## src/rtl/stack_cpu_core.sv

```systemverilog
// stack_cpu_core: stack CPU fed by a 16-bit instruction stream. It has a data
// stack, a return stack (CALL/RET), a conditional branch, an ALU and a
// valid/ready output port.
// Instruction fetch may insert wait states: imem_req stays high until imem_ack.
// Optional macro STACK_CHECK_EN: stack overflow/underflow stops the core in
// FAULT with fault_code set. Without it the stack pointers wrap.
// Handshake: out_data is a beat when out_valid && out_ready at a rising clk;
// out_valid and out_data hold steady until that beat is taken.
module stack_cpu_core #(
    parameter int DATA_W       = 16,
    parameter int DSTACK_DEPTH = 16,
    parameter int RSTACK_DEPTH = 8,
    parameter int ADDR_W       = 15
) (
    input  logic                            clk,
    input  logic                            rst,
    output logic                            imem_req,
    output logic [ADDR_W-1:0]               imem_addr,
    input  logic [15:0]                     imem_rdata,
    input  logic                            imem_ack,
    output logic [DATA_W-1:0]               out_data,
    output logic                            out_valid,
    input  logic                            out_ready,
    output logic                            halted,
    output logic                            fault,
    output logic [1:0]                      fault_code,
    output logic [2:0]                      dbg_state,
    output logic [ADDR_W:0]                 dbg_ip,
    output logic [$clog2(DSTACK_DEPTH):0]   dbg_dsp,
    output logic [$clog2(RSTACK_DEPTH):0]   dbg_rsp
);
    localparam int DP   = $clog2(DSTACK_DEPTH);
    localparam int RP   = $clog2(RSTACK_DEPTH);
    localparam int IP_W = ADDR_W + 1;

    typedef enum logic [2:0] {
        S_FETCH, S_EXEC_W, S_EXEC_HI, S_EXEC_LO, S_OUT_WAIT, S_HALT, S_FAULT
    } state_t;

    state_t              state, state_n;
    logic [IP_W-1:0]     ip, ip_n;
    logic [15:0]         ir, ir_n;
    logic [DP:0]         dsp, dsp_n;
    logic [RP:0]         rsp, rsp_n;
    logic [DATA_W-1:0]   dstk [DSTACK_DEPTH];
    logic [IP_W-1:0]     rstk [RSTACK_DEPTH];
    logic [DATA_W-1:0]   out_q, out_n;
    logic                resume_lo, resume_lo_n;
    logic [1:0]          fc_q, fc_n;

    logic [DP-1:0]       p_idx, t_idx, n_idx;
    logic [RP-1:0]       rp_idx, rt_idx;
    logic [DATA_W-1:0]   tos, nos, alu;
    logic [7:0]          bop;
    logic [IP_W-1:0]     jmp_tgt, rtop;

    logic [1:0]          need;
    logic                d_inc, d_dec, r_push, r_pop;
    logic                we0, we1;
    logic [DP-1:0]       wa0, wa1;
    logic [DATA_W-1:0]   wd0, wd1;
`ifdef STACK_CHECK_EN
    logic [1:0]          fault_hit;
`else
    logic                unused_need;
    assign unused_need = ^need;
`endif

    // Operand fetch from the stacks, byte-op select, branch target and ALU result
    always_comb begin
        p_idx   = dsp[DP-1:0];
        t_idx   = dsp[DP-1:0] - DP'(1);
        n_idx   = dsp[DP-1:0] - DP'(2);
        rp_idx  = rsp[RP-1:0];
        rt_idx  = rsp[RP-1:0] - RP'(1);
        tos     = dstk[t_idx];
        nos     = dstk[n_idx];
        rtop    = rstk[rt_idx];
        bop     = (state == S_EXEC_HI) ? ir[15:8] : ir[7:0];
        jmp_tgt = (ip + IP_W'(2) + {{(IP_W-13){ir[12]}}, ir[12:0]}) & ~IP_W'(1);
        case (bop)
            8'h01:   alu = nos + tos;
            8'h02:   alu = nos - tos;
            8'h08:   alu = nos & tos;
            8'h09:   alu = nos | tos;
            8'h0A:   alu = nos ^ tos;
            default: alu = '0;
        endcase
    end

    // Next state and datapath control; a stack violation (when checked) cancels every update
    always_comb begin
        state_n     = state;
        ip_n        = ip;
        ir_n        = ir;
        out_n       = out_q;
        resume_lo_n = resume_lo;
        fc_n        = fc_q;
        need        = 2'd0;
        d_inc       = 1'b0;
        d_dec       = 1'b0;
        r_push      = 1'b0;
        r_pop       = 1'b0;
        we0         = 1'b0;
        we1         = 1'b0;
        wa0         = p_idx;
        wa1         = p_idx;
        wd0         = tos;
        wd1         = tos;
        case (state)
            S_FETCH: begin
                if (imem_ack) begin
                    ir_n = imem_rdata;
                    if (!ip[0] && imem_rdata[15:13] != 3'b000) state_n = S_EXEC_W;
                    else if (!ip[0])                           state_n = S_EXEC_HI;
                    else                                       state_n = S_EXEC_LO;
                end
            end
            S_EXEC_W: begin
                ip_n    = ip + IP_W'(2);
                state_n = S_FETCH;
                if (ir[15]) begin
                    d_inc = 1'b1;
                    we0   = 1'b1;
                    wd0   = DATA_W'(ir[14:0]);
                end else begin
                    case (ir[14:13])
                        2'b01: ip_n = jmp_tgt;
                        2'b10: begin r_push = 1'b1; ip_n = jmp_tgt; end
                        2'b11: begin
                            need  = 2'd1;
                            d_dec = 1'b1;
                            if (tos == '0) ip_n = jmp_tgt;
                        end
                        default: ;
                    endcase
                end
            end
            S_EXEC_HI, S_EXEC_LO: begin
                ip_n    = ip + IP_W'(1);
                state_n = (state == S_EXEC_HI) ? S_EXEC_LO : S_FETCH;
                case (bop)
                    8'h01, 8'h02, 8'h08, 8'h09, 8'h0A: begin
                        need = 2'd2; d_dec = 1'b1; we0 = 1'b1; wa0 = n_idx; wd0 = alu;
                    end
                    8'h03: begin need = 2'd1; d_inc = 1'b1; we0 = 1'b1; end
                    8'h04: begin
                        need = 2'd2;
                        we0 = 1'b1; wa0 = t_idx; wd0 = nos;
                        we1 = 1'b1; wa1 = n_idx; wd1 = tos;
                    end
                    8'h05: begin need = 2'd1; d_dec = 1'b1; end
                    8'h06: begin
                        need        = 2'd1;
                        d_dec       = 1'b1;
                        out_n       = tos;
                        resume_lo_n = (state == S_EXEC_HI);
                        state_n     = S_OUT_WAIT;
                    end
                    8'h07: begin r_pop = 1'b1; ip_n = rtop & ~IP_W'(1); state_n = S_FETCH; end
                    8'h0B: begin need = 2'd2; d_inc = 1'b1; we0 = 1'b1; wd0 = nos; end
                    8'hFF: state_n = S_HALT;
                    default: ;
                endcase
            end
            S_OUT_WAIT: begin
                if (out_ready) state_n = resume_lo ? S_EXEC_LO : S_FETCH;
            end
            default: ;
        endcase
        dsp_n = dsp + (DP+1)'(d_inc) - (DP+1)'(d_dec);
        rsp_n = rsp + (RP+1)'(r_push) - (RP+1)'(r_pop);
`ifdef STACK_CHECK_EN
        fault_hit = 2'd0;
        if ((DP+1)'(need) > dsp)                                  fault_hit = 2'd2;
        else if (d_inc && dsp == (DP+1)'(DSTACK_DEPTH))           fault_hit = 2'd1;
        else if ((r_push && rsp == (RP+1)'(RSTACK_DEPTH)) ||
                 (r_pop && rsp == '0))                            fault_hit = 2'd3;
        if (fault_hit != 2'd0) begin
            state_n = S_FAULT;
            ip_n    = ip;
            dsp_n   = dsp;
            rsp_n   = rsp;
            out_n   = out_q;
            we0     = 1'b0;
            we1     = 1'b0;
            r_push  = 1'b0;
            fc_n    = fault_hit;
        end
`else
        dsp_n[DP] = 1'b0;
        rsp_n[RP] = 1'b0;
`endif
    end

    // State register and architectural registers; reset abandons any fetch or OUT beat
    always_ff @(posedge clk) begin
        if (rst) begin
            state     <= S_FETCH;
            ip        <= '0;
            ir        <= '0;
            dsp       <= '0;
            rsp       <= '0;
            out_q     <= '0;
            resume_lo <= 1'b0;
            fc_q      <= 2'd0;
        end else begin
            state     <= state_n;
            ip        <= ip_n;
            ir        <= ir_n;
            dsp       <= dsp_n;
            rsp       <= rsp_n;
            out_q     <= out_n;
            resume_lo <= resume_lo_n;
            fc_q      <= fc_n;
        end
    end

    // Stack storage writes (SWAP uses both data-stack write ports)
    always_ff @(posedge clk) begin
        if (!rst) begin
            if (we0)    dstk[wa0]    <= wd0;
            if (we1)    dstk[wa1]    <= wd1;
            if (r_push) rstk[rp_idx] <= ip + IP_W'(2);
        end
    end

    // Outputs decoded from state; imem_req is held low while rst is asserted
    always_comb begin
        imem_req   = (state == S_FETCH) && !rst;
        imem_addr  = ip[ADDR_W:1];
        out_valid  = (state == S_OUT_WAIT);
        out_data   = out_q;
        halted     = (state == S_HALT);
        fault      = (state == S_FAULT);
        fault_code = fc_q;
        dbg_state  = state;
        dbg_ip     = ip;
        dbg_dsp    = dsp;
        dbg_rsp    = rsp;
    end
endmodule

```

## config.mk

```make
export PLATFORM = asap7
export DESIGN_NAME = stack_cpu_core
export DESIGN_NICKNAME = d
export VERILOG_FILES = /design/src/rtl/stack_cpu_core.sv
export SDC_FILE = /design/constraint.sdc
export NUM_CORES = 1
export LEC_CHECK = 0
export ABC_AREA = 1
export BUFFER_PORTS_ARGS = -buffer_cell BUFx2_ASAP7_75t_R
export CAP_MARGIN = 20
export CORE_MARGIN = 2
export CORE_UTILIZATION = 40
export CORNER = BC
export CTS_CLUSTER_SIZE = 40
export DETAILED_ROUTE_END_ITERATION = 6
export GPL_TIMING_DRIVEN = 1
export HOLD_SLACK_MARGIN = 8.0
export MAX_ROUTING_LAYER = M5
export PLACE_DENSITY = 0.55
export SLEW_MARGIN = 20
export SYNTH_ARGS = -nofsm -noshare
export SYNTH_HDL_FRONTEND = slang
export SYNTH_SLANG_ARGS = --single-unit
export TNS_END_PERCENT = 5
```

## constraint.sdc

```tcl
# times in ps, capacitances in fF
create_clock -name clk -period 600 [get_ports clk]
set_input_delay 30 -clock clk [delete_from_list [all_inputs] [get_ports clk]]
set_output_delay 30 -clock clk [all_outputs]
set_load 0.5 [all_outputs]
```

## asap7_excerpts/config.mk

```make
# Some lines of asap7/config.mk
# The design's config.mk overrides what is set with ?=.
export DONT_USE_CELLS          = *x1p*_ASAP7* *xp*_ASAP7*
export DONT_USE_CELLS          += SDF* ICG*
export IO_PLACER_H             ?= M4
export IO_PLACER_V             ?= M5
export MIN_ROUTING_LAYER       ?= M2
export MIN_CLK_ROUTING_LAYER   ?= M4
export MAX_ROUTING_LAYER       ?= M7
```

## asap7_excerpts/tech.lef

```lef
# Some lines of asap7/lef/asap7_tech_1x_201209.lef
LAYER M2
  TYPE ROUTING ;
  DIRECTION HORIZONTAL ;
  WIDTH 0.018 ;
  PITCH 0.045 0.036 ;
END M2
LAYER M3
  TYPE ROUTING ;
  DIRECTION VERTICAL ;
  PITCH 0.036 ;
  WIDTH 0.018 ;
END M3
LAYER M4
  TYPE ROUTING ;
  DIRECTION HORIZONTAL ;
  PITCH 0.048 ;
  WIDTH 0.024 ;
END M4
LAYER M5
  TYPE ROUTING ;
  DIRECTION VERTICAL ;
  PITCH 0.048 ;
  WIDTH 0.024 ;
END M5
LAYER M6
  TYPE ROUTING ;
  DIRECTION HORIZONTAL ;
  PITCH 0.064 ;
  WIDTH 0.032 ;
END M6
LAYER M7
  TYPE ROUTING ;
  DIRECTION VERTICAL ;
  PITCH 0.064 ;
  WIDTH 0.032 ;
  TYPE ROUTING ;
  DIRECTION VERTICAL ;
END M7
# Some lines of asap7/lef/asap7sc7p5t_28_R_1x_220121a.lef
SITE asap7sc7p5t
  CLASS CORE ;
  SIZE 0.054 BY 0.270 ;
END asap7sc7p5t
```

## asap7_excerpts/setRC.tcl

```tcl
# Some lines of asap7/setRC.tcl
# kohm/um and fF/um, for estimates until the routed wires are extracted.
set_layer_rc -layer M2 -resistance 4.62311E-02 -capacitance 1.84542E-01
set_layer_rc -layer M3 -resistance 3.63251E-02 -capacitance 1.53955E-01
set_layer_rc -layer M4 -resistance 2.03083E-02 -capacitance 1.89434E-01
set_layer_rc -layer M5 -resistance 1.93005E-02 -capacitance 1.71593E-01
set_layer_rc -layer M6 -resistance 1.18619E-02 -capacitance 1.76146E-01
set_layer_rc -layer M7 -resistance 1.25311E-02 -capacitance 1.47030E-01
set_wire_rc -signal -resistance 3.23151E-02 -capacitance 1.73323E-01
set_wire_rc -clock -resistance 5.13971E-02 -capacitance 1.44549E-01
```

## asap7_excerpts/cells.lib

```liberty
/* An excerpt, not the whole library; the values are those that the flow read. It holds, for a
   selection of cell families, the type with the most total area after synthesis of the first run.
   It also covers part of the worst setup path after synthesis of the first run. Some of that path's
   arcs have their delay table, in full. All files have the units and conditions of the first. Other
   cells, attributes and tables are omitted. */
/* asap7/lib/NLDM/asap7sc7p5t_AO_RVT_FF_nldm_211120.lib.gz */
library (asap7sc7p5t_AO_RVT_FF_nldm_211120) {
  delay_model : table_lookup;
  capacitive_load_unit (1,ff);
  leakage_power_unit : "1pW";
  time_unit : "1ps";
  voltage_unit : "1V";
  nom_temperature : 0;
  nom_voltage : 0.77;
  operating_conditions (PVT_0P77V_0C) {
    process : 1;
    temperature : 0;
    voltage : 0.77;
  }
  lu_table_template (delay_template_7x7_x1) {
    variable_1 : input_net_transition;
    variable_2 : total_output_net_capacitance;
  }
  cell (AOI21x1_ASAP7_75t_R) {
    area : 0.11664;
    pin (Y) {
      direction : output;
      function : "(!A1 * !B) + (!A2 * !B)";
      timing () {
        related_pin : "A1";
        timing_sense : negative_unate;
        timing_type : combinational;
        cell_fall (delay_template_7x7_x1) {
          index_1 ("5, 10, 20, 40, 80, 160, 320");
          index_2 ("0.36, 0.72, 1.44, 2.88, 5.76, 11.52, 23.04");
          values ( \
            "5.51302, 6.27538, 7.81533, 10.717, 16.4825, 28.006, 50.8797", \
            "6.77372, 7.69023, 9.24866, 12.1756, 17.986, 29.4438, 52.3248", \
            "8.44254, 9.59539, 11.6772, 15.1407, 21.0177, 32.4802, 55.4342", \
            "10.4824, 11.9973, 14.7353, 19.315, 26.7816, 38.7361, 61.7303", \
            "13.1093, 15.0136, 18.5546, 24.4104, 34.1951, 49.7309, 74.2689", \
            "16.2209, 18.8144, 23.2146, 30.9291, 43.7946, 63.9627, 95.6894", \
            "19.7663, 23.1971, 29.0165, 39.1292, 55.4806, 82.2676, 123.431" \
          );
        }
      }
    }
    pin (A1) {
      direction : input;
      capacitance : 1.23979;
    }
    pin (A2) {
      direction : input;
      capacitance : 1.08977;
    }
    pin (B) {
      direction : input;
      capacitance : 1.24162;
    }
  }
  cell (AOI22x1_ASAP7_75t_R) {
    area : 0.1458;
    leakage_power () {
      value : 122.703;
    }
    pin (Y) {
      direction : output;
      function : "(!A1 * !B1) + (!A1 * !B2) + (!A2 * !B1) + (!A2 * !B2)";
    }
    pin (A1) {
      direction : input;
      capacitance : 1.19891;
    }
    pin (A2) {
      direction : input;
      capacitance : 1.33496;
    }
    pin (B1) {
      direction : input;
      capacitance : 1.10319;
    }
    pin (B2) {
      direction : input;
      capacitance : 1.24856;
    }
  }
}
/* asap7/lib/NLDM/asap7sc7p5t_INVBUF_RVT_FF_nldm_220122.lib.gz */
library (asap7sc7p5t_INVBUF_RVT_FF_nldm_211120) {
  lu_table_template (delay_template_7x7_x1) {
    variable_1 : input_net_transition;
    variable_2 : total_output_net_capacitance;
  }
  cell (INVx1_ASAP7_75t_R) {
    area : 0.04374;
    pin (Y) {
      direction : output;
      function : "!A";
      timing () {
        related_pin : "A";
        timing_sense : negative_unate;
        timing_type : combinational;
        cell_fall (delay_template_7x7_x1) {
          index_1 ("5, 10, 20, 40, 80, 160, 320");
          index_2 ("0.72, 1.44, 2.88, 5.76, 11.52, 23.04, 46.08");
          values ( \
            "4.69356, 6.37879, 9.72935, 16.3992, 29.7051, 56.2699, 109.458", \
            "5.91043, 7.93671, 11.3697, 17.9746, 31.2557, 57.8164, 110.967", \
            "7.4414, 10.1602, 14.3589, 21.2492, 34.4354, 61.0358, 114.182", \
            "9.35102, 13.0167, 18.6943, 27.2499, 40.9069, 67.4718, 120.526", \
            "11.6061, 16.525, 24.021, 35.6269, 53.035, 80.1167, 133.667", \
            "14.0438, 20.6049, 30.6629, 45.8437, 69.4384, 104.651, 159.314", \
            "15.9662, 24.7547, 38.2493, 58.9832, 90.5531, 137.12, 207.424" \
          );
        }
      }
    }
    pin (A) {
      direction : input;
      capacitance : 0.683716;
    }
  }
}
/* asap7/lib/NLDM/asap7sc7p5t_OA_RVT_FF_nldm_211120.lib.gz */
library (asap7sc7p5t_OA_RVT_FF_nldm_211120) {
  lu_table_template (delay_template_7x7_x1) {
    variable_1 : input_net_transition;
    variable_2 : total_output_net_capacitance;
  }
  cell (OA211x2_ASAP7_75t_R) {
    area : 0.11664;
    pin (Y) {
      direction : output;
      function : "(A1 * B * C) + (A2 * B * C)";
      timing () {
        related_pin : "A1";
        timing_sense : positive_unate;
        timing_type : combinational;
        cell_fall (delay_template_7x7_x1) {
          index_1 ("5, 10, 20, 40, 80, 160, 320");
          index_2 ("1.44, 2.88, 5.76, 11.52, 23.04, 46.08, 92.16");
          values ( \
            "22.3442, 25.1284, 29.6738, 37.3822, 51.3795, 78.402, 132.084", \
            "23.382, 26.1797, 30.7215, 38.4405, 52.4282, 79.4527, 133.122", \
            "25.5373, 28.3181, 32.8476, 40.5566, 54.5544, 81.5686, 135.231", \
            "29.6306, 32.4652, 37.0322, 44.7566, 58.7274, 85.7134, 139.375", \
            "35.9326, 38.8888, 43.6299, 51.5342, 65.6721, 92.6947, 146.304", \
            "45.5305, 48.688, 53.6975, 61.8847, 76.2066, 103.418, 157.27", \
            "60.4809, 63.9684, 69.401, 77.8479, 92.7163, 119.754, 173.453" \
          );
        }
      }
    }
    pin (A1) {
      direction : input;
      capacitance : 0.541166;
    }
    pin (A2) {
      direction : input;
      capacitance : 0.570419;
    }
    pin (B) {
      direction : input;
      capacitance : 0.437017;
    }
    pin (C) {
      direction : input;
      capacitance : 0.447261;
    }
  }
  cell (OAI21x1_ASAP7_75t_R) {
    area : 0.11664;
    leakage_power () {
      value : 91.5746;
    }
    pin (Y) {
      direction : output;
      function : "(!A1 * !A2) + (!B)";
    }
    pin (A1) {
      direction : input;
      capacitance : 1.23921;
    }
    pin (A2) {
      direction : input;
      capacitance : 1.07892;
    }
    pin (B) {
      direction : input;
      capacitance : 1.37889;
    }
  }
}
/* asap7/lib/NLDM/asap7sc7p5t_SIMPLE_RVT_FF_nldm_211120.lib.gz */
library (asap7sc7p5t_SIMPLE_RVT_FF_nldm_250407) {
  cell (NOR2x1_ASAP7_75t_R) {
    area : 0.08748;
    cell_leakage_power : 45.8729;
    leakage_power () {
      value : 45.8729;
    }
    pin (Y) {
      direction : output;
      function : "(!A * !B)";
    }
    pin (A) {
      direction : input;
      capacitance : 1.08944;
    }
    pin (B) {
      direction : input;
      capacitance : 1.10419;
    }
  }
}
/* asap7/lib/NLDM/asap7sc7p5t_SEQ_RVT_FF_nldm_220123.lib */
library (asap7sc7p5t_SEQ_RVT_FF_nldm_220123) {
  cell (DFFHQNx1_ASAP7_75t_R) {
    area : 0.2916;
    leakage_power () {
      value : 150.698;
    }
    pin (QN) {
      direction : output;
      function : "IQN";
    }
    pin (CLK) {
      direction : input;
      capacitance : 0.52201;
    }
    pin (D) {
      direction : input;
      capacitance : 0.62135;
    }
    ff (IQN,IQNN) {
      clocked_on : "CLK";
      next_state : "!D";
    }
  }
}
```

---- Cells and area after synthesis of the first run, for the excerpt's cell types ----
instances and area
  cell              number  area of all instances (µm²)
  DFFHQNx1          435     126.846
  OAI21x1           370     43.157
  AOI22x1           247     36.013
  NOR2x1            377     32.980
  INVx1             506     22.132
  AOI21x1           112     13.064
  OA211x2           47      5.482
  other types (39)  1,542   161.576
  all cells         3,636   441.249

---- Slew, load and delay along the worst setup path after synthesis of the first run ----
No wires, ideal clock.
launch
  path type ............................... flip-flop to flip-flop
  clock arrival at the launching flip-flop .. 0.0 ps
arcs
  cell      timing arc  edges       input transition (ps)  output load (fF)  cell delay (ps)
  DFFHQNx1  CLK->QN     rise->rise  0.0                    3.38              42.6
  BUFx6f    A->Y        rise->rise  28.7                   10.22             20.8
  BUFx6f    A->Y        rise->rise  14.1                   11.51             18.4
  BUFx3     A->Y        rise->rise  15.0                   10.16             23.1
  XOR2x2    A->Y        rise->fall  23.4                   5.11              30.2
  INVx2     A->Y        fall->rise  17.5                   10.18             20.8
  BUFx3     A->Y        rise->rise  32.8                   12.96             29.3
  BUFx3     A->Y        rise->rise  29.2                   12.84             28.6
  OAI21x1   B->Y        rise->fall  28.9                   0.65              10.5
  AND3x1    A->Y        fall->fall  12.4                   0.63              12.2
  AO21x1    B->Y        fall->fall  6.0                    3.85              23.5
  AND2x2    A->Y        fall->fall  21.8                   2.04              21.2
  FAx1      A->CON      fall->rise  9.0                    2.33              23.6
  INVx1     A->Y        rise->fall  42.1                   2.13              16.0
  NAND2x1   A->Y        fall->rise  19.8                   1.22              13.9
  AOI21x1   A1->Y       rise->fall  15.3                   1.22              10.0
  OAI21x1   A1->Y       fall->rise  12.3                   2.01              13.2
  XOR2x2    A->Y        rise->fall  18.4                   0.54              21.3
  OA211x2   A1->Y       fall->fall  6.4                    0.61              21.0
  AO21x1    A1->Y       fall->fall  9.2                    0.43              14.6
  OA211x2   B->Y        fall->fall  6.2                    0.58              24.2
  BUFx2     A->Y        fall->fall  9.1                    7.05              22.3
  BUFx2     A->Y        fall->fall  20.4                   10.79             30.3
  OAI21x1   A2->Y       fall->rise  29.5                   0.62              11.6
end of the path
  data arrival time ....................... 503.3 ps
  data required time ...................... 585.7 ps
  slack ................................... 82.4 ps

==> impl_metrics.json, run 1 <==
{
  "run_status": "completed",
  "fin_nets": 3681,
  "cp.required_ps": 667,
  "fill_cells": 5621,
  "post-route-min-period_ps": 590.2,
  "p_int_uw": 2562,
  "p_seq_share_pct": 27.6,
  "yosys_warnings": 1,
  "initial_utilization_pct": 40.40,
  "mostFrequentLayoutCells": "INVx1 (506), DFFHQNx1 (433), NOR2x1 (376)",
  "power.share.clock_pct": 20.9,
  "seq_area_frac_synth_pct": 28.75,
  "layout-drive-gt1-share_pct": 19.78,
  "cpMaxStageDelayCell": "DFFHQNx3",
  "clockRootBuffer": "BUFx8",
  "antenna_cells": 0,
  "crit_path_end_kind": "flip-flop",
  "netlist_instances": 3636,
  "crit_top_cell": "AOI21x1",
  "final-seq-area_um2": 126.9,
  "drc": 0,
  "first_pass_iters": 4,
  "grt_max_degree": 47,
  "power_uw": 4675,
  "rows": 122,
  "grt_use_total_pct": 14.44,
  "tightest_slew_ps": 232.4,
  "grt_pass1_wl_um": 19000,
  "p_switching_uw": 2112,
  "maxSlewHeadroom_pct": 27.37,
  "wl_m2_um": 5733,
  "numCtsBuffers": 26,
  "stdcell_area_um2": 463.5,
  "synth_cell_types": 46,
  "slew_viol_final": 0,
  "sw_frac_of_total_pct": 45.19,
  "grt_pass1_vias": 29230,
  "synth_flop_cell": "DFFHQNx1",
  "htreeDepth": 1,
  "start_kind": "flip-flop",
  "first_iter_violations": 667,
  "die_h_um": 37.21,
  "dp.cells": 3857,
  "cts.sinks": 435,
  "m3_length_um": 6064,
  "p_comb_share_pct": 51.4,
  "place_area_um2": 445.5,
  "clk_path_buf_depth": 3,
  "place.port_buffers": 80,
  "final_util_pct": 42.44,
  "drv_cap": 0,
  "viasPerCell": 8.642,
  "cpPeakStageDelay_ps": 74,
  "cts_tree": "done",
  "peakVddDrop_v": 0.004349,
  "clk_pin_slew_ps": 15,
  "wl_um": 13380,
  "max_freq_mhz": 1694,
  "clock_latency_ps": 83,
  "crit_fanout": 21,
  "fin_setup_tns_ps": 0,
  "place_congestion": 0.6604,
  "synthToLayoutAreaGrowth_pct": 5.039,
  "die_w_um": 37.21,
  "min_period_over_period_pct": 98.37,
  "dp_hpwl_um": 9525,
  "ioPinCount": 85,
  "die_area_mm2": 0.001385,
  "path_class": "flip-flop to flip-flop",
  "wl_m4_um": 1433,
  "finalClockSkew_ps": 12.38,
  "stdcell_count": 3977,
  "crit_arrival_ps": 657,
  "route.antenna.remaining_nets": 0,
  "setup_viol": 0,
  "grt_overflow": 0,
  "cellLeakagePower_uw": 0.3189,
  "multi_input_area_um2": 268.5,
  "hold_violations": 0,
  "synthArstFlopShare_pct": 0,
  "crit_chain": "NAND2x2, XOR2x2, BUFx6f, AOI21x1, OAI21x1, NAND2x2, BUFx3, INVx1, NAND3x1, NAND3x1, NAND2x2, INVx1, AOI21x1, NOR3x1, AOI21x1, XOR2x1, AO21x1, AOI21x1, BUFx3, OAI21x1",
  "synth_area_um2": 441.2,
  "mostFrequentLayoutCell": "INVx1",
  "avgSynthCellArea_um2": 0.1214,
  "hp-class": "input port to flip-flop",
  "route.vias.total": 34370,
  "routedWlPerCell_um": 3.363,
  "core_area_mm2": 0.001092,
  "rsz0062_at_grt": "no",
  "ys_seq_elements": 435,
  "power_density_mw_per_mm2": 10090
}
## layer usage
metal	track usage, %	up-vias	share of wire (%)
M6	-	0	0
M7	-	-	0
M2	28.85	19770	43
M1	-	12450	-
M3	21.30	2038	45
M4	2.768	106	11
M5	0.9252	0	1.1
## cells by family (layout without fill, tap and decap cells)
family,after synthesis,in the layout,share of synthesized area [%]
fa+ha+maj,11,11,0.4758
xor+xnor,50,50,1.824
other cells,1,4,0.009913
buf+inv,809,841,10.41
flops,435,435,28.75
simple gates,876,876,18.97
compound gates,1454,1454,39.57
## timing repair
item,in CTS,in global routing
hold buffers,73,0
setup buffers,0,0
gates resized for setup,0,1
hold endpoints to repair,36,0
endpoints found under the setup margin,0,23
## critical path, delay by kind of cell, from the launching register on
family | cells | cell delay, ps
simple gates | 6 | 131
compound gates | 7 | 127
xor+xnor | 2 | 62
buf+inv | 5 | 134
flops | 1 | 74
## power groups by stage
| stage | Combinational [µW] | Clock (µW) | Sequential, µW |
|---|---|---|---|
| floorplan | 2050 | 0 | 1300 |
| detailed placement | 2360 | 0 | 1330 |
| finish | 2400 | 978 | 1290 |
| global placement | 2340 | 0 | 1330 |
| global route | 2490 | 1020 | 1300 |
| CTS | 2390 | 985 | 1290 |
## sequential cells by signal, summed over array words and instances, names as in the netlist
register	cells
dstk	256
rstk	120
dbg_ip	16
ir	16
out_data	16
dbg_dsp	4
dbg_rsp	3
dbg_state	3
resume_lo	1
## cell type report
type	instances	share of cell area (%)
clock buffers	35	2.249
multi-input cells	2391	57.93
flip-flops and latches	435	27.38
well taps	306	1.925
clock inverters	12	0.4782
tie cells	4	0.03775
repair buffers	274	5.024
inverters	520	4.980
## final timing paths
| kind | from | to | slack [ps] | cells past startpoint |
|---|---|---|---|---|
| hold / removal | imem_ack | dbg_state[1] | 15 | 7 |
| setup reg to reg | dbg_dsp[0] | dstk[1][10] | 10 | 20 |
| hold reg to reg | dbg_ip[3] | dbg_ip[3] | 43 | 1 |
| setup / recovery | dbg_dsp[0] | dstk[1][10] | 10 | 20 |
## synthesized netlist by cell type (23+ instances only)
library cell | number | share of area (%)
BUFx2 | 233 | 3.8
AO32x1 | 23 | 0.61
XOR2x2 | 40 | 1.5
AOI22x1 | 247 | 8.2
INVx1 | 506 | 5.0
DFFHQNx1 | 435 | 29
NAND2x1 | 229 | 4.5
AO21x1 | 209 | 4.1
OAI21x1 | 370 | 9.8
NOR2x1 | 377 | 7.5
AOI21x1 | 112 | 3.0
AO221x1 | 64 | 2.1
OA21x2 | 154 | 3.6
AND3x1 | 58 | 1.1
BUFx3 | 37 | 0.73
AO22x1 | 191 | 5.7
AND2x2 | 86 | 1.7
NOR3x1 | 49 | 1.8
OA211x2 | 47 | 1.2
## metrics by stage
step           hold WS, ps  worst slack, ps
2_1_floorplan        39.07            82.37
5_1_grt              14.29           0.2442
4_1_cts              8.128            29.62
3_3_place_gp         41.78            31.00
6_report             15.33            9.801
3_5_place_dp         42.67            32.35
Note: power is estimated with default switching activity, not from simulation.
==> run 2: changes to the inputs <==
REMOVE_ABC_BUFFERS = 1   (was default)
==> impl_metrics.json, run 2 (synthesis results as in run 1) <==
{
  "crit_arrival_ps": 632,
  "grt_pass1_vias": 28610,
  "grt_max_degree": 73,
  "route.vias.total": 33820,
  "max_freq_mhz": 1747,
  "tightest_slew_ps": 228.3,
  "power_density_mw_per_mm2": 9953,
  "reg_top3": "dstk: 256 flops, rstk: 120 flops",
  "path_class": "flip-flop to flip-flop",
  "r2r_end": "dstk[3][15]",
  "layout-drive-gt1-share_pct": 19.43,
  "reg2reg_depth": 25,
  "maxSlewHeadroom_pct": 28.67,
  "m4_usage_pct": 1.716,
  "wl_um": 13220,
  "cts.sinks": 435,
  "first_iter_violations": 588,
  "crit_fanout": 16,
  "power_uw": 4582,
  "stdcell_count": 3961,
  "grt-busiest-layer": "M2",
  "dp.cells": 3834,
  "min_period_over_period_pct": 95.42,
  "whs_ps": 17.47,
  "antenna_cells": 0,
  "place_congestion": 0.6563,
  "synthToLayoutAreaGrowth_pct": 4.339,
  "crit_top_cell": "NAND2x1",
  "slew_viol_final": 0,
  "clockRootBuffer": "BUFx8",
  "rr_startpoint": "dbg_dsp[0]",
  "core_area_mm2": 0.001092,
  "hp-class": "input port to flip-flop",
  "cellLeakagePower_uw": 0.3154,
  "cts_resized": 0,
  "clk_pin_slew_ps": 15,
  "peakVddDrop_v": 0.005409,
  "fin_nets": 3667,
  "holdPathEnd": "ir[12]",
  "rows": 122,
  "rsz0062_at_grt": "no",
  "mostFrequentLayoutCells": "INVx1 (506), DFFHQNx1 (433), NOR2x1 (376)",
  "use_m3_pct": 24.66,
  "place.port_buffers": 80,
  "drv_cap": 0,
  "grt.m2_usage_pct": 24.75,
  "dp_hpwl_um": 9476,
  "route.antenna.remaining_nets": 0,
  "fin_setup_tns_ps": 0,
  "run_status": "completed",
  "rrSetupSlack_ps": 28,
  "drc": 0,
  "htreeDepth": 1,
  "grt_overflow": 0,
  "first_pass_iters": 4,
  "largest_reg_flops": 256,
  "die_h_um": 37.21,
  "grt_use_total_pct": 14.28,
  "setup_viol": 0,
  "largest_register": "dstk",
  "crit_path_end_kind": "flip-flop",
  "numCtsBuffers": 26,
  "cts_tree": "done",
  "finalClockSkew_ps": 12.53,
  "mostFrequentLayoutCell": "INVx1",
  "grt_pass1_wl_um": 18780,
  "viasPerCell": 8.538,
  "start_kind": "flip-flop",
  "ioPinCount": 85,
  "routedWlPerCell_um": 3.338,
  "cp.required_ps": 660,
  "die_w_um": 37.21,
  "initial_utilization_pct": 40.40,
  "cpPeakStageDelay_ps": 60,
  "hold_violations": 0,
  "clk_path_buf_depth": 3,
  "final_util_pct": 42.15,
  "cpMaxStageDelayCell": "DFFHQNx2",
  "post-route-min-period_ps": 572.5,
  "hp-start": "imem_rdata[12]",
  "clock_latency_ps": 84,
  "die_area_mm2": 0.001385,
  "hold_depth": 6
}
## run 2: metal layers
layer	wire length (µm)	part of all wire, %	up-vias
M1	-	-	12420
M2	5079	38	19460
M3	6941	53	1768
M4	958	7.2	169
M5	241	1.8	0
M6	0	0	0
M7	0	0	-
## run 2: critical path, delay by kind of cell, from the launching register on
| family | cells | cell delay, ps |
|---|---|---|
| AO/OA/AOI/OAI | 7 | 87 |
| XOR/XNOR | 1 | 31 |
| buffers and inverters | 4 | 105 |
| flip-flops | 1 | 60 |
| AND/OR/NAND/NOR | 13 | 235 |
## run 2: worst max path at each step
stage                 startpoint          end  cells after the start
floorplan             dbg_dsp[0]   dstk[4][2]                     17
global placement      dbg_dsp[0]  dstk[6][11]                     21
global route        dbg_state[2]  dstk[5][13]                     24
detailed placement    dbg_dsp[0]  dstk[2][15]                     25
CTS                   dbg_dsp[0]  dstk[3][15]                     25
finish                dbg_dsp[0]  dstk[3][15]                     25
## run 2: timing repair
| action | 4_1_cts | 5_1_grt |
|---|---|---|
| hold buffers | 73 | 0 |
| endpoints found under the setup margin | 0 | 21 |
| hold endpoints to repair | 36 | 0 |
| setup buffers | 0 | 9 |
## run 2: area by class of cell
cell class / count / area (µm²)
fillers: 5637 / 631.8
multi-input cells: 2391 / 268.5
flip-flops and latches: 435 / 126.9
inverters: 520 / 23.08
repair buffers: 260 / 21.74
clock buffers: 37 / 9.842
well taps: 306 / 8.923
clock inverters: 8 / 1.268
tie cells: 4 / 0.1750
## run 2: report_power, final
group          internal, µW  leakage, µW  switching (µW)
registers              1220       0.0688            72.1
logic                   811        0.236            1570
clock network           475       0.0105             438
total                  2500        0.315            2080
## run 2: through the flow
step	worst slack, ps	area [µm²]
2_1_floorplan	-275.9	418.5
3_3_place_gp	35.99	442.2
4_1_cts	26.04	459.6
5_1_grt	3.965	460.4
3_5_place_dp	36.16	443.2
6_report	27.50	460.4
==> run 3: changes to the inputs <==
CORE_MARGIN = 1.2   (was 2)
clock period = 740 ps   (was 600 ps; I/O delays follow)
==> impl_metrics.json, run 3 (synthesis results as in run 1) <==
{
  "fin_nets": 3616,
  "place.port_buffers": 80,
  "place_congestion": 0.6429,
  "first_pass_iters": 6,
  "crit_arrival_ps": 723,
  "power_density_mw_per_mm2": 8252,
  "stdcell_count": 3913,
  "min_period_over_period_pct": 89.32,
  "hp-class": "input port to flip-flop",
  "grt_max_degree": 103,
  "dp.cells": 3806,
  "p_switching_uw": 1695,
  "cts.sinks": 435,
  "rsz0062_at_grt": "no",
  "die_h_um": 35.61,
  "route.vias.total": 33590,
  "m3_length_um": 6680,
  "clk_path_buf_depth": 3,
  "route.antenna.remaining_nets": 0,
  "final_util_pct": 41.96,
  "wl_m4_um": 895,
  "setup_viol": 0,
  "initial_utilization_pct": 40.40,
  "dp_hpwl_um": 8930,
  "largest_reg_flops": 256,
  "drv_cap": 0,
  "cts_resized": 0,
  "wl_m2_um": 5188,
  "grt_use_total_pct": 15.43,
  "path_class": "flip-flop to flip-flop",
  "core_area_mm2": 0.001092,
  "peakVddDrop_v": 0.004668,
  "synthToLayoutAreaGrowth_pct": 3.866,
  "clock_latency_ps": 83,
  "routedWlPerCell_um": 3.311,
  "cellLeakagePower_uw": 0.3139,
  "mostFrequentLayoutCell": "INVx1",
  "fin_ws_ps": 79.04,
  "rows": 122,
  "viasPerCell": 8.585,
  "fill_cells": 5619,
  "run_status": "completed",
  "sw_frac_of_total_pct": 44.81,
  "ioPinCount": 85,
  "drc": 0,
  "post-route-min-period_ps": 661.0,
  "multi_input_area_um2": 268.5,
  "start_kind": "flip-flop",
  "cp.required_ps": 802,
  "layout-drive-gt1-share_pct": 18.35,
  "hold_violations": 0,
  "wl_um": 12950,
  "numCtsBuffers": 26,
  "reg_top3": "dstk: 256 flops, rstk: 120 flops",
  "cts_setup_buffers": 0,
  "htreeDepth": 1,
  "largest_register": "dstk",
  "p_comb_share_pct": 50.8,
  "finalClockSkew_ps": 12.27,
  "pre_cts_ws_ps": 101.5,
  "crit_path_end_kind": "flip-flop",
  "die_w_um": 35.61,
  "grt_pass1_wl_um": 18470,
  "p_seq_share_pct": 27.7,
  "grt_overflow": 0,
  "mostFrequentLayoutCells": "INVx1 (506), DFFHQNx1 (433), NOR2x1 (376)",
  "p_int_uw": 2087,
  "maxSlewHeadroom_pct": 27.23,
  "clockRootBuffer": "BUFx8",
  "die_area_mm2": 0.001268,
  "antenna_cells": 0,
  "tightest_slew_ps": 232.9,
  "crit_fanout": 42,
  "first_iter_violations": 652,
  "power.share.clock_pct": 21.6,
  "slew_viol_final": 0,
  "final-seq-area_um2": 126.9,
  "clk_pin_slew_ps": 20,
  "grt_pass1_vias": 28520,
  "cts_tree": "done",
  "max_freq_mhz": 1513
}
run 3: power groups by stage:
stage          combinational (µW)  clock (µW)  sequential, µW
3_3_place_gp                 1870           0            1080
3_5_place_dp                 1900           0            1080
2_1_floorplan                1500           0            1080
5_1_grt                      1990         846            1050
4_1_cts                      1910         822            1050
6_report                     1920         816            1050
run 3: final timing paths:
check	from	end	slack (ps)	cells after the start
setup / recovery	dbg_dsp[1]	dstk[7][15]	79	23
hold / removal	imem_rdata[10]	ir[10]	11	5
setup reg to reg	dbg_dsp[1]	dstk[7][15]	79	23
hold reg to reg	dbg_ip[3]	dbg_ip[3]	40	1
run 3: final cells by class:
cell class	count	share of cell area, %
sequential	435	27.68
inverter	520	5.036
multi-input combinational	2391	58.58
clock buffer	42	2.529
timing repair buffer	209	3.935
clock inverter	6	0.2481
tie	4	0.03818
tap	306	1.947
run 3: metrics by stage:
step                area (µm²)  total power, µW  setup TNS, ps  hold WS [ps]
floorplan                418.5             2581         -28939         31.73
global placement         439.1             2952              0         40.25
detailed placement       441.1             2974              0         40.35
CTS                      457.9             3782              0         8.045
global route             458.3             3885              0         8.500
finish                   458.3             3782              0         11.47
run 3: routing by layer:
| layer | global-route usage (%) | share of wire (%) | up-vias |
|---|---|---|---|
| M4 | 1.558 | 6.9 | 140 |
| M6 | - | 0 | 0 |
| M1 | - | - | 12330 |
| M2 | 27.96 | 40 | 19360 |
| M3 | 26.24 | 52 | 1764 |
| M5 | 1.125 | 1.5 | 0 |
| M7 | - | 0 | - |
run 3: timing repair:
action                                 in CTS  in global routing
hold buffers                               56                  1
endpoints found under the hold margin      22                  1
setup endpoints to repair                   0                  0
run 3: critical path: stages (launching register included):
cell and delay, ps:
DFFHQNx2 69, BUFx6f 37, NOR2x2 64, BUFx6f 31, AO22x1 26, OAI21x1 9
AOI21x1 16, NOR2x1 40, NAND2x1 23, NOR2x1 10, NAND2x1 22, OAI21x1 20
XOR2x2 31, NAND2x1 11, NAND2x2 17, NOR2x1 16, NAND2x1 14, INVx1 9
NAND2x1 12, AOI21x1 9, OAI21x1 11, AOI21x1 21, BUFx10 33, OAI21x1 13
